**src/rtl/pc_unit.sv**
```systemverilog
// pc_unit: MIPS fetch-stage program counter with stall, redirect, trap and fetch handshake
module pc_unit #(
   parameter int               WIDTH        = 32,
   parameter int               STEP         = 4,
   parameter logic [WIDTH-1:0] RESET_VECTOR = '0,
   parameter logic [WIDTH-1:0] TRAP_VECTOR  = WIDTH'(32'h0000_0180),
   parameter int               REGION_BITS  = 4
) (
   input  logic                   i_clk,
   input  logic                   i_rst_n,
   input  logic                   i_stall,
   input  logic                   i_fetch_ready,
   input  logic                   i_redirect_valid,
   input  logic [WIDTH-1:0]       i_redirect_pc,
   input  logic                   i_trap,
   output logic                   o_fetch_valid,
   output logic [WIDTH-1:0]       o_pc_out,
   output logic [WIDTH-1:0]       o_pc_plus,
   output logic [REGION_BITS-1:0] o_pc_region,
   output logic                   o_redirect_pending
);
   typedef enum logic {BOOT, RUN} state_t;
   // Clears the low log2(STEP) bits so redirect targets are always step-aligned
   localparam logic [WIDTH-1:0] ALIGN_MASK = ~(WIDTH'(STEP) - WIDTH'(1));
   state_t           r_state;
   logic [WIDTH-1:0] r_pc;
   logic [WIDTH-1:0] r_pend_pc;
   logic             r_pending;
   logic             r_fetch_valid;
   logic             w_advance;
   logic [WIDTH-1:0] w_redir;
   // Advance qualifier and aligned redirect target
   always_comb begin
      w_advance = i_fetch_ready & ~i_stall;
      w_redir   = i_redirect_pc & ALIGN_MASK;
   end
   // Boot/run FSM holding the PC and the pending redirect; trap outranks advance, live redirect outranks pending
   always_ff @(posedge i_clk or negedge i_rst_n) begin
      if (!i_rst_n) begin
         r_state       <= BOOT;
         r_pc          <= RESET_VECTOR;
         r_pend_pc     <= '0;
         r_pending     <= 1'b0;
         r_fetch_valid <= 1'b0;
      end else begin
         case (r_state)
            BOOT: begin
               r_state       <= RUN;
               r_fetch_valid <= 1'b1;
            end
            default: begin
               if (i_trap) begin
                  r_pc      <= TRAP_VECTOR;
                  r_pending <= 1'b0;
               end else if (w_advance) begin
                  r_pc      <= i_redirect_valid ? w_redir : r_pending ? r_pend_pc : r_pc + WIDTH'(STEP);
                  r_pending <= 1'b0;
               end else if (i_redirect_valid) begin
                  r_pend_pc <= w_redir;
                  r_pending <= 1'b1;
               end
            end
         endcase
      end
   end
   // Derived outputs are combinational from the registered PC
   always_comb begin
      o_fetch_valid      = r_fetch_valid;
      o_pc_out           = r_pc;
      o_pc_plus          = r_pc + WIDTH'(STEP);
      o_pc_region        = r_pc[WIDTH-1 -: REGION_BITS];
      o_redirect_pending = r_pending;
   end
endmodule

```
**config.mk**
```make
export PLATFORM = asap7
export DESIGN_NAME = pc_unit
export DESIGN_NICKNAME = d
export VERILOG_FILES = /design/src/rtl/pc_unit.sv
export SDC_FILE = /design/constraint.sdc
export NUM_CORES = 1
export LEC_CHECK = 0
export ABC_AREA = 1
export BUFFER_PORTS_ARGS = -buffer_cell BUFx2_ASAP7_75t_R
export CORE_MARGIN = 1.5
export CORE_UTILIZATION = 40
export CORNER = WC
export DETAILED_ROUTE_END_ITERATION = 10
export SETUP_SLACK_MARGIN = 15.0
export SLEW_MARGIN = 10
export SYNTH_ARGS = -nofsm -noshare
export SYNTH_HDL_FRONTEND = slang
export SYNTH_SLANG_ARGS = --single-unit
```
**constraint.sdc**
```tcl
# times in ps, capacitances in fF
create_clock -name i_clk -period 510 [get_ports i_clk]
set_input_delay 51 -clock i_clk [delete_from_list [all_inputs] [get_ports i_clk]]
set_output_delay 51 -clock i_clk [all_outputs]
set_load 0.5 [all_outputs]
```
==> results of run 1 <==
==> worst max path at each step <==
stage               slack [ps]  depth (start not counted)             to
finish                      -4                          7  o_pc_plus[15]
global route               -30                          8  o_pc_plus[23]
CTS                        -11                          7  o_pc_plus[15]
detailed placement          58                          8  o_pc_plus[23]
global placement            61                          8  o_pc_plus[23]
floorplan                   89                          8   o_pc_out[24]
==> kinds of logic after synthesis <==
logic type,share of synthesized area
other,0.00131
AND/OR/NAND/NOR,0.276
AO/OA/AOI/OAI,0.253
buffers and inverters,0.0746
flip-flops,0.358
XOR/XNOR,0.0361
==> cell usage in the layout (no fill, tap or decap), types with 2 or more instances in the layout <==
cell type    Yosys  routed
AND2x4           0       4
NAND2x2          3       6
INVx1           49      45
NAND2x1         51      48
AND2x2          25      21
INVx2            3       7
NOR3x2           0       2
NAND3x2          0       2
AOI21x1         43      43
OA211x2          3       3
NAND3x1          7       5
AO21x1          43      43
OA21x2           8       8
NOR2x1          96      88
BUFx6f           1       4
DFFASRHQNx1     63      63
INVx4            0       2
BUFx3            2      39
INVx3            0       2
BUFx4            0       9
XOR2x2          15      15
OR2x2            2       2
OAI22x1         14      14
OAI21x1         37      37
TIEHIx1          1      64
AOI22x1          4       4
BUFx8            1       2
NOR2x2           6      14
BUFx2           28     163
TIELOx1          1       4
==> stage by stage <==
stage / instance area [um^2] / hold slack (ps) / total power [mW] / setup slack (ps) / instances
after floorplan: 69.5 / 22.8 / 0.225 / 88.7 / 579
after global placement: 78.5 / 89.3 / 0.260 / 61.4 / 759
after detailed placement: 78.5 / 89.8 / 0.261 / 58.2 / 759
after CTS: 85.8 / 8.85 / 0.360 / -11.3 / 839
after global routing: 89.0 / 5.45 / 0.378 / -29.9 / 863
final: 89.0 / 9.42 / 0.362 / -4.44 / 863
==> repair_timing <==
item | in CTS | in global routing
endpoints found under the setup margin | 21 | 23
hold endpoints to repair | 71 | 0
gates resized for setup | 23 | 26
setup buffers | 33 | 24
hold buffers | 31 | 0
pin swaps | 19 | 33
==> flip-flops by register name (all words and copies together), names as in the netlist <==
name / count
o_pc_out: 30
r_state: 1
r_pend_pc: 30
o_redirect_pending: 1
o_fetch_valid: 1
==> power groups by stage <==
stage / registers [mW] / logic, mW / clock network [mW]
global route: 0.134 / 0.149 / 0.0945
detailed placement: 0.137 / 0.124 / 0
CTS: 0.132 / 0.138 / 0.0900
global placement: 0.137 / 0.124 / 0
floorplan: 0.135 / 0.0894 / 0
finish: 0.133 / 0.141 / 0.0890
==> layer usage <==
| layer | routed length (um) | part of all wire | up-vias |
|---|---|---|---|
| M2 | 676 | 0.40 | 2960 |
| M3 | 815 | 0.48 | 285 |
| M5 | 68 | 0.040 | 0 |
| M4 | 148 | 0.087 | 67 |
| M7 | 0 | 0 | - |
| M6 | 0 | 0 | 0 |
| M1 | - | - | 2072 |
==> area by class of cell <==
cell class / instances / share of cell area
multi-input combinational: 363 / 0.441
timing repair buffer: 207 / 0.180
clock inverter: 4 / 0.00360
tie: 68 / 0.0334
sequential: 63 / 0.268
clock buffer: 12 / 0.0165
tap: 94 / 0.0308
inverter: 52 / 0.0267
==> results.sh, run 1 <==
export IMPL_die_w_um=15.9
export IMPL_ctsRootBufferMaster="BUFx4"
export IMPL_area_growth_pct=33.5
export IMPL_cts_buffers=9
export IMPL_reg2reg_to="o_pc_out[26]"
export IMPL_gp_congestion=0.561
export IMPL_nets=802
export IMPL_num_antenna_cells=0
export IMPL_synth_common_cells="NOR2x1, DFFASRHQNx1, NAND2x1"
export IMPL_status="complete, but fails checks"
export IMPL_rr_startpoint="o_pc_out[3]"
export IMPL_io_pins=108
export IMPL_viasPerCell=6.24
export IMPL_path_cells="NOR2x2 -> NAND2x2 -> NOR2x2 -> NAND2x2 -> BUFx3 -> XOR2x2 -> BUFx3"
export IMPL_synth_top_cell_area_share=0.358
export IMPL_grt_busiest_layer="M2"
export IMPL_hp_class="input port to asynchronous set/reset pin"
export IMPL_use_m2=0.191
export IMPL_p_int_mw=0.228
export IMPL_violations="setup timing"
export IMPL_cts_htree_levels=3
export IMPL_slew_headroom=0.226
export IMPL_ir_drop_v=0.00138
export IMPL_die_area_um2=253
export IMPL_arrival_ps=463
export IMPL_insertion_delay_ps=94
export IMPL_synthDistinctLibCells=28
export IMPL_drtIter0Drc=68
export IMPL_crit_path_max_incr_delay_ps=105
export IMPL_reg2reg_slack_ps=63
export IMPL_required_ps=459
export IMPL_worst_slack_ps=-4.44
export IMPL_rsz0062_at_grt="true"
export IMPL_multiInputGateArea_um2=39.2
export IMPL_crit_fanout=6
export IMPL_grt_use_m3=0.160
export IMPL_syn_area_um2=66.6
export IMPL_fin_crit_sh=1.01
export IMPL_switching_power_mw=0.133
export IMPL_core_um2=163
export IMPL_clk_pin_slew_ps=34
export IMPL_path_buf_inv=2
export IMPL_drc=0
export IMPL_die_y_um=15.9
export IMPL_hpwl_um=1270
export IMPL_synth_ff_type="DFFASRHQNx1"
export IMPL_drive_above_1_share=0.401
export IMPL_n_fill_cell=911
export IMPL_grt_pass1_wl_um=2600
export IMPL_fin_skew_ps=7.59
export IMPL_grt_start_max_net_pins=49
export IMPL_critPathSlowestCell="DFFASRHQNx1"
export IMPL_p_sw_frac=0.368
export IMPL_p_comb_frac=0.389
export IMPL_synth_area_per_cell_um2=0.130
export IMPL_synth_warnings=1
export IMPL_initial_core_util=0.409
export IMPL_grt_ovfl_total=0
export IMPL_num_vias=5384
export IMPL_detail_route_wl_per_cell_um=1.98
export IMPL_synthTopCellsByArea="DFFASRHQNx1, NOR2x1, AOI21x1"
export IMPL_power_density_mw_per_mm2=4070
export IMPL_start_kind="register"
export IMPL_worstMarginPinSlew_ps=248
export IMPL_grt_usage=0.0828
export IMPL_min_period_ps=514
export IMPL_syn_inst=513
export IMPL_cts_tree="built"
export IMPL_finalSetupViolations=4
export IMPL_clk_path_buf_depth=2
export IMPL_slew_violations=0
export IMPL_async_flop_share=1.00
export IMPL_critical_path_class="register to output pin"
export IMPL_crit_start="o_pc_out[3]"
export IMPL_ant_nets=0
export IMPL_p_leak_nw=938
export IMPL_yosysTopAreaCell="DFFASRHQNx1"
export IMPL_rr_worst_depth=10
export IMPL_share_seq_of_total_power=0.366
export IMPL_hold_viol_final=0
export IMPL_cts_sinks=63
export IMPL_synth_yosys_seq_area_share=0.358
export IMPL_dr_pass1_iters=3
export IMPL_yosysMostFrequentCell="NOR2x1"
export IMPL_io_buffer_count=101
export IMPL_post_route_util=0.546
export IMPL_first_global_vias=5043
export IMPL_critPathCaptureType="output pin"
export IMPL_finalSetupTns_ps=-11.4
export IMPL_fmax_mhz=1940
export IMPL_seq_area_um2=23.9
export IMPL_num_rows=47
export IMPL_wl_um=1710
export IMPL_ys_seq_elements=63
export IMPL_power_frac_clock=0.246
export IMPL_cap_violations=0
export IMPL_gr_usage_m4=0.0260
export IMPL_critPathTopFamily="simple AND/OR/NAND/NOR gates"
No activity file was read; power rests on OpenSTA's default activity.
==> run 2: changes to the inputs <==
--- a/config.mk
+++ b/config.mk
@@ -10,7 +10,9 @@
 export CORE_MARGIN = 1.5
 export CORE_UTILIZATION = 40
 export CORNER = WC
+export CTS_CLUSTER_DIAMETER = 50
 export DETAILED_ROUTE_END_ITERATION = 10
+export PLACE_DENSITY = 0.62
 export SETUP_SLACK_MARGIN = 15.0
 export SLEW_MARGIN = 10
 export SYNTH_ARGS = -nofsm -noshare
==> results.sh, run 2 (synthesized netlist as in run 1, its figures left out) <==
export IMPL_slew_headroom=0.260
export IMPL_top_layer="M5"
export IMPL_grt_usage=0.0830
export IMPL_critPathTopFamily="simple AND/OR/NAND/NOR gates"
export IMPL_num_rows=47
export IMPL_worstMarginPinSlew_ps=237
export IMPL_status="complete, but fails checks"
export IMPL_cts_sinks=63
export IMPL_gp_congestion=0.545
export IMPL_crit_path_max_incr_delay_ps=105
export IMPL_hold_end="o_pc_out[5]"
export IMPL_p_leak_nw=918
export IMPL_die_area_um2=253
export IMPL_final_common_cell="BUFx2"
export IMPL_rr_worst_depth=9
export IMPL_ir_drop_v=0.00151
export IMPL_hp_class="input port to register"
export IMPL_power_density_mw_per_mm2=4100
export IMPL_io_buffer_count=101
export IMPL_grt_ovfl_total=0
export IMPL_hpwl_um=1260
export IMPL_cts_buffers=9
export IMPL_ant_nets=0
export IMPL_crit_fanout=6
export IMPL_final_cell_mix="BUFx2, NOR2x1, TIEHIx1, DFFASRHQNx1"
export IMPL_min_from="i_redirect_pc[5]"
export IMPL_num_antenna_cells=0
export IMPL_route_m3_wl_um=829
export IMPL_grt_start_max_net_pins=49
export IMPL_cts_tree="built"
export IMPL_path_cells="NOR2x2 -> NAND2x2 -> NOR2x2 -> NAND2x2 -> BUFx3 -> XOR2x2 -> BUFx3"
export IMPL_io_pins=108
export IMPL_critPathCaptureType="output pin"
export IMPL_area_growth_pct=32.7
export IMPL_hold_viol_final=0
export IMPL_reg2reg_to="o_pc_out[24]"
export IMPL_cap_violations=0
export IMPL_required_ps=459
export IMPL_arrival_ps=466
export IMPL_hold_depth=4
export IMPL_clk_path_buf_depth=2
export IMPL_critPathSlowestCell="DFFASRHQNx1"
export IMPL_finalSetupTns_ps=-23.7
export IMPL_cts_htree_levels=3
export IMPL_instances_no_fill=863
export IMPL_post_route_util=0.542
export IMPL_initial_core_util=0.409
export IMPL_viasPerCell=6.32
export IMPL_design_area_um2=88.4
export IMPL_path_buf_inv=2
export IMPL_wl_um=1710
export IMPL_placed_area_um2=78.4
export IMPL_die_w_um=15.9
export IMPL_first_global_vias=5224
export IMPL_critical_path_class="register to output pin"
export IMPL_num_vias=5458
export IMPL_violations="setup timing"
export IMPL_rr_startpoint="o_pc_out[9]"
export IMPL_dp_slack_ps=58.2
export IMPL_finalSetupViolations=8
export IMPL_place_inst=757
export IMPL_fin_crit_sh=1.01
export IMPL_drive_above_1_share=0.397
export IMPL_min_period_ps=517
export IMPL_routed_wl_m4_um=144
export IMPL_worst_slack_ps=-6.75
export IMPL_drtIter0Drc=93
export IMPL_insertion_delay_ps=93
export IMPL_drc=0
export IMPL_core_um2=163
export IMPL_detail_route_wl_per_cell_um=1.98
export IMPL_slew_violations=0
export IMPL_wl_m2_um=657
export IMPL_fin_skew_ps=7.20
export IMPL_dr_pass1_iters=4
export IMPL_grt_pass1_wl_um=2620
export IMPL_start_kind="register"
export IMPL_rsz0062_at_grt="true"
export IMPL_fmax_mhz=1940
export IMPL_reg2reg_slack_ps=62
export IMPL_clk_pin_slew_ps=35
export IMPL_nets=802
export IMPL_die_y_um=15.9
export IMPL_ctsRootBufferMaster="BUFx4"
[run 2: layout make-up]
type                       count  area [um^2]
tie                           68         2.97
clock buffer                  12         1.47
sequential                    63         23.9
tap                           94         2.74
fill                         892         74.6
timing repair buffer         207         15.7
inverter                      52         2.36
multi-input combinational    363         39.0
clock inverter                 4        0.321
[run 2: what timing repair did]
action                     CTS  global route
hold endpoints to repair    60             0
cloned                       0             0
pin swaps                   25            25
hold buffers                31             0
setup endpoints to repair   21            23
resized for setup           23            17
setup buffers               43            16
[run 2: how the worst max path moves through the flow]
stage                          endpoint  cells after the start    startpoint  slack [ps]
after CTS                 o_pc_plus[25]                      8  o_pc_out[14]         -13
after global placement    o_pc_plus[22]                      8   o_pc_out[6]          62
after global routing      o_pc_plus[15]                      7   o_pc_out[3]         -30
after detailed placement  o_pc_plus[22]                      8  o_pc_out[16]          58
after floorplan            o_pc_out[24]                      8   o_pc_out[2]          89
final                     o_pc_plus[15]                      7   o_pc_out[2]          -7
[run 2: power by group]
group | internal [mW] | switching, mW
clock network | 0.0444 | 0.0446
registers | 0.114 | 0.0185
logic | 0.0697 | 0.0702
total | 0.229 | 0.133
[run 2: worst register-to-register path, stage delays in order, from the launching register on]
cell and delay (ps):
DFFASRHQNx1 112, NOR2x1 45, NAND2x1 41, OR2x2 44, NOR2x2 35, AND2x4 46
BUFx2 30, OAI21x1 22, AOI21x1 22, OAI21x1 20
[run 2: layer usage]
layer	track usage	vias to the layer above
M7	0	-
M6	0	0
M5	0.0260	0
M4	0.0218	76
M3	0.166	295
M2	0.189	3013
M1	-	2074
[run 2: per-stage QoR]
| step | total power, mW | hold WS, ps |
|---|---|---|
| 2_1_floorplan | 0.225 | 22.8 |
| 3_3_place_gp | 0.259 | 89.3 |
| 3_5_place_dp | 0.261 | 89.5 |
| 4_1_cts | 0.361 | 10.4 |
| 5_1_grt | 0.379 | 6.79 |
| 6_report | 0.363 | 13.2 |
==> run 3: changes to the inputs <==
--- a/config.mk
+++ b/config.mk
@@ -7,6 +7,7 @@
 export LEC_CHECK = 0
 export ABC_AREA = 1
 export BUFFER_PORTS_ARGS = -buffer_cell BUFx2_ASAP7_75t_R
+export CORE_ASPECT_RATIO = 0.75
 export CORE_MARGIN = 1.5
 export CORE_UTILIZATION = 40
 export CORNER = WC
==> constraint.sdc (replaced) <==
# times in ps, capacitances in fF
create_clock -name i_clk -period 630 [get_ports i_clk]
set_input_delay 63 -clock i_clk [delete_from_list [all_inputs] [get_ports i_clk]]
set_output_delay 63 -clock i_clk [all_outputs]
set_load 0.5 [all_outputs]
==> results.sh, run 3 (synthesized netlist as in run 1, its figures left out) <==
export IMPL_dr_pass1_iters=2
export IMPL_gp_congestion=0.551
export IMPL_rsz0062_at_grt="false"
export IMPL_crit_path_max_incr_delay_ps=136
export IMPL_wl_m2_um=677
export IMPL_num_rows=40
export IMPL_min_period_ps=584
export IMPL_place_inst=735
export IMPL_ant_nets=0
export IMPL_critical_path_class="register to output pin"
export IMPL_clk_pin_slew_ps=31
export IMPL_critPathSlowestCell="DFFASRHQNx1"
export IMPL_final_common_cell="BUFx2"
export IMPL_switching_power_mw=0.100
export IMPL_area_growth_pct=21.8
export IMPL_ctsRootBufferMaster="BUFx4"
export IMPL_required_ps=567
export IMPL_fin_skew_ps=5.85
export IMPL_worstMarginPinSlew_ps=242
export IMPL_drive_above_1_share=0.315
export IMPL_post_route_util=0.506
export IMPL_critPathCaptureType="output pin"
export IMPL_slew_headroom=0.244
export IMPL_drc=0
export IMPL_io_buffer_count=101
export IMPL_first_global_vias=4797
export IMPL_die_area_um2=254
export IMPL_arrival_ps=521
export IMPL_grt_pass1_wl_um=2500
export IMPL_io_pins=108
export IMPL_ir_drop_v=0.00121
export IMPL_status="finished clean"
export IMPL_critPathTopFamily="simple AND/OR/NAND/NOR gates"
export IMPL_fmax_mhz=1710
export IMPL_top_layer="M5"
export IMPL_p_comb_frac=0.355
export IMPL_cts_htree_levels=3
export IMPL_grt_usage=0.0781
export IMPL_insertion_delay_ps=92
export IMPL_hold_slack_ps=5.47
export IMPL_p_int_mw=0.177
export IMPL_crit_fanout=6
export IMPL_power_density_mw_per_mm2=3420
export IMPL_cap_violations=0
export IMPL_viasPerCell=6.60
export IMPL_finalSetupTns_ps=0
export IMPL_design_area_um2=81.2
export IMPL_die_w_um=17.9
export IMPL_num_antenna_cells=0
export IMPL_num_vias=5153
export IMPL_placed_area_um2=77.3
export IMPL_p_leak_nw=770
export IMPL_start_kind="register"
export IMPL_route_m3_wl_um=701
export IMPL_crit_top_cell="NOR2x1"
export IMPL_grt_ovfl_total=0
export IMPL_wl_um=1600
export IMPL_initial_core_util=0.416
export IMPL_cts_tree="built"
export IMPL_routed_wl_m4_um=165
export IMPL_n_fill_cell=866
export IMPL_cts_sinks=63
export IMPL_share_seq_of_total_power=0.398
export IMPL_power_frac_clock=0.247
export IMPL_core_um2=160
export IMPL_slew_violations=0
export IMPL_die_y_um=14.2
export IMPL_fin_crit_sh=0.927
export IMPL_path_buf_inv=1
export IMPL_grt_start_max_net_pins=61
export IMPL_instances_no_fill=781
export IMPL_final_cell_mix="BUFx2, NOR2x1, TIEHIx1, DFFASRHQNx1, NAND2x1"
export IMPL_hpwl_um=1210
export IMPL_hold_viol_final=0
export IMPL_clk_path_buf_depth=2
export IMPL_cts_buffers=9
export IMPL_nets=735
export IMPL_hp_class="input port to asynchronous set/reset pin"
export IMPL_drtIter0Drc=61
export IMPL_finalSetupViolations=0
export IMPL_path_cells="NOR2x1 -> NAND2x1 -> NOR2x2 -> NAND2x2 -> NOR2x1 -> NOR2x1 -> NOR2x1 -> BUFx2"
export IMPL_detail_route_wl_per_cell_um=2.05
export IMPL_p_sw_frac=0.362
-- run 3: worst paths after layout --
| check | startpoint | to | slack, ps | cells past startpoint |
|---|---|---|---|---|
| max reg2reg | o_pc_out[6] | o_pc_out[28] | 163 | 8 |
| max in group asynchronous | i_rst_n | o_pc_out[19] | 441 | 2 |
| min in group i_clk | i_redirect_pc[8] | r_pend_pc[8] | 26 | 3 |
| max | o_pc_out[6] | o_pc_plus[22] | 46 | 8 |
| min reg2reg | o_pc_out[7] | o_pc_out[7] | 94 | 1 |
| min | i_rst_n | r_pend_pc[4] | 5 | 1 |
-- run 3: area by class of cell --
type,count,area (um^2),share of cell area
Sequential cell,63,23.9,0.294
Timing Repair Buffer,140,10.3,0.127
Tap cell,80,2.33,0.0287
Tie cell,68,2.97,0.0366
Inverter,52,2.33,0.0287
Clock buffer,15,1.66,0.0205
Multi-Input combinational cell,363,37.7,0.464
-- run 3: worst register-to-register path: cells and delay by family, from the launching register on --
family                 cells  stage delay (ps)
AO/OA/AOI/OAI              3               71
flip-flops                 1              136
AND/OR/NAND/NOR            4              185
buffers and inverters      1               38
-- run 3: layer usage --
metal,vias up,track usage
M6,0,0
M4,58,0.0337
M3,300,0.141
M7,-,0
M5,0,0.0191
M2,2854,0.190
M1,1941,-
-- run 3: timing repair --
| item | in CTS | in global routing |
|---|---|---|
| setup endpoints to repair | 1 | 0 |
| endpoints found under the hold margin | 27 | 5 |
| resized for setup | 0 | 0 |
| setup buffers | 1 | 0 |
| hold buffers | 26 | 4 |
-- run 3: per-stage QoR --
step,worst slack (ps),power (mW)
after floorplan,206,0.182
after global placement,132,0.208
after detailed placement,119,0.209
after CTS,38.7,0.279
after global routing,15.8,0.291
final,45.8,0.278
-- run 3: power groups by stage --
stage	combinational [mW]	sequential, mW	clock (mW)
4_1_cts	0.0996	0.111	0.0694
3_5_place_dp	0.0963	0.113	0
3_3_place_gp	0.0956	0.112	0
2_1_floorplan	0.0724	0.110	0
5_1_grt	0.106	0.112	0.0732
6_report	0.0987	0.111	0.0687
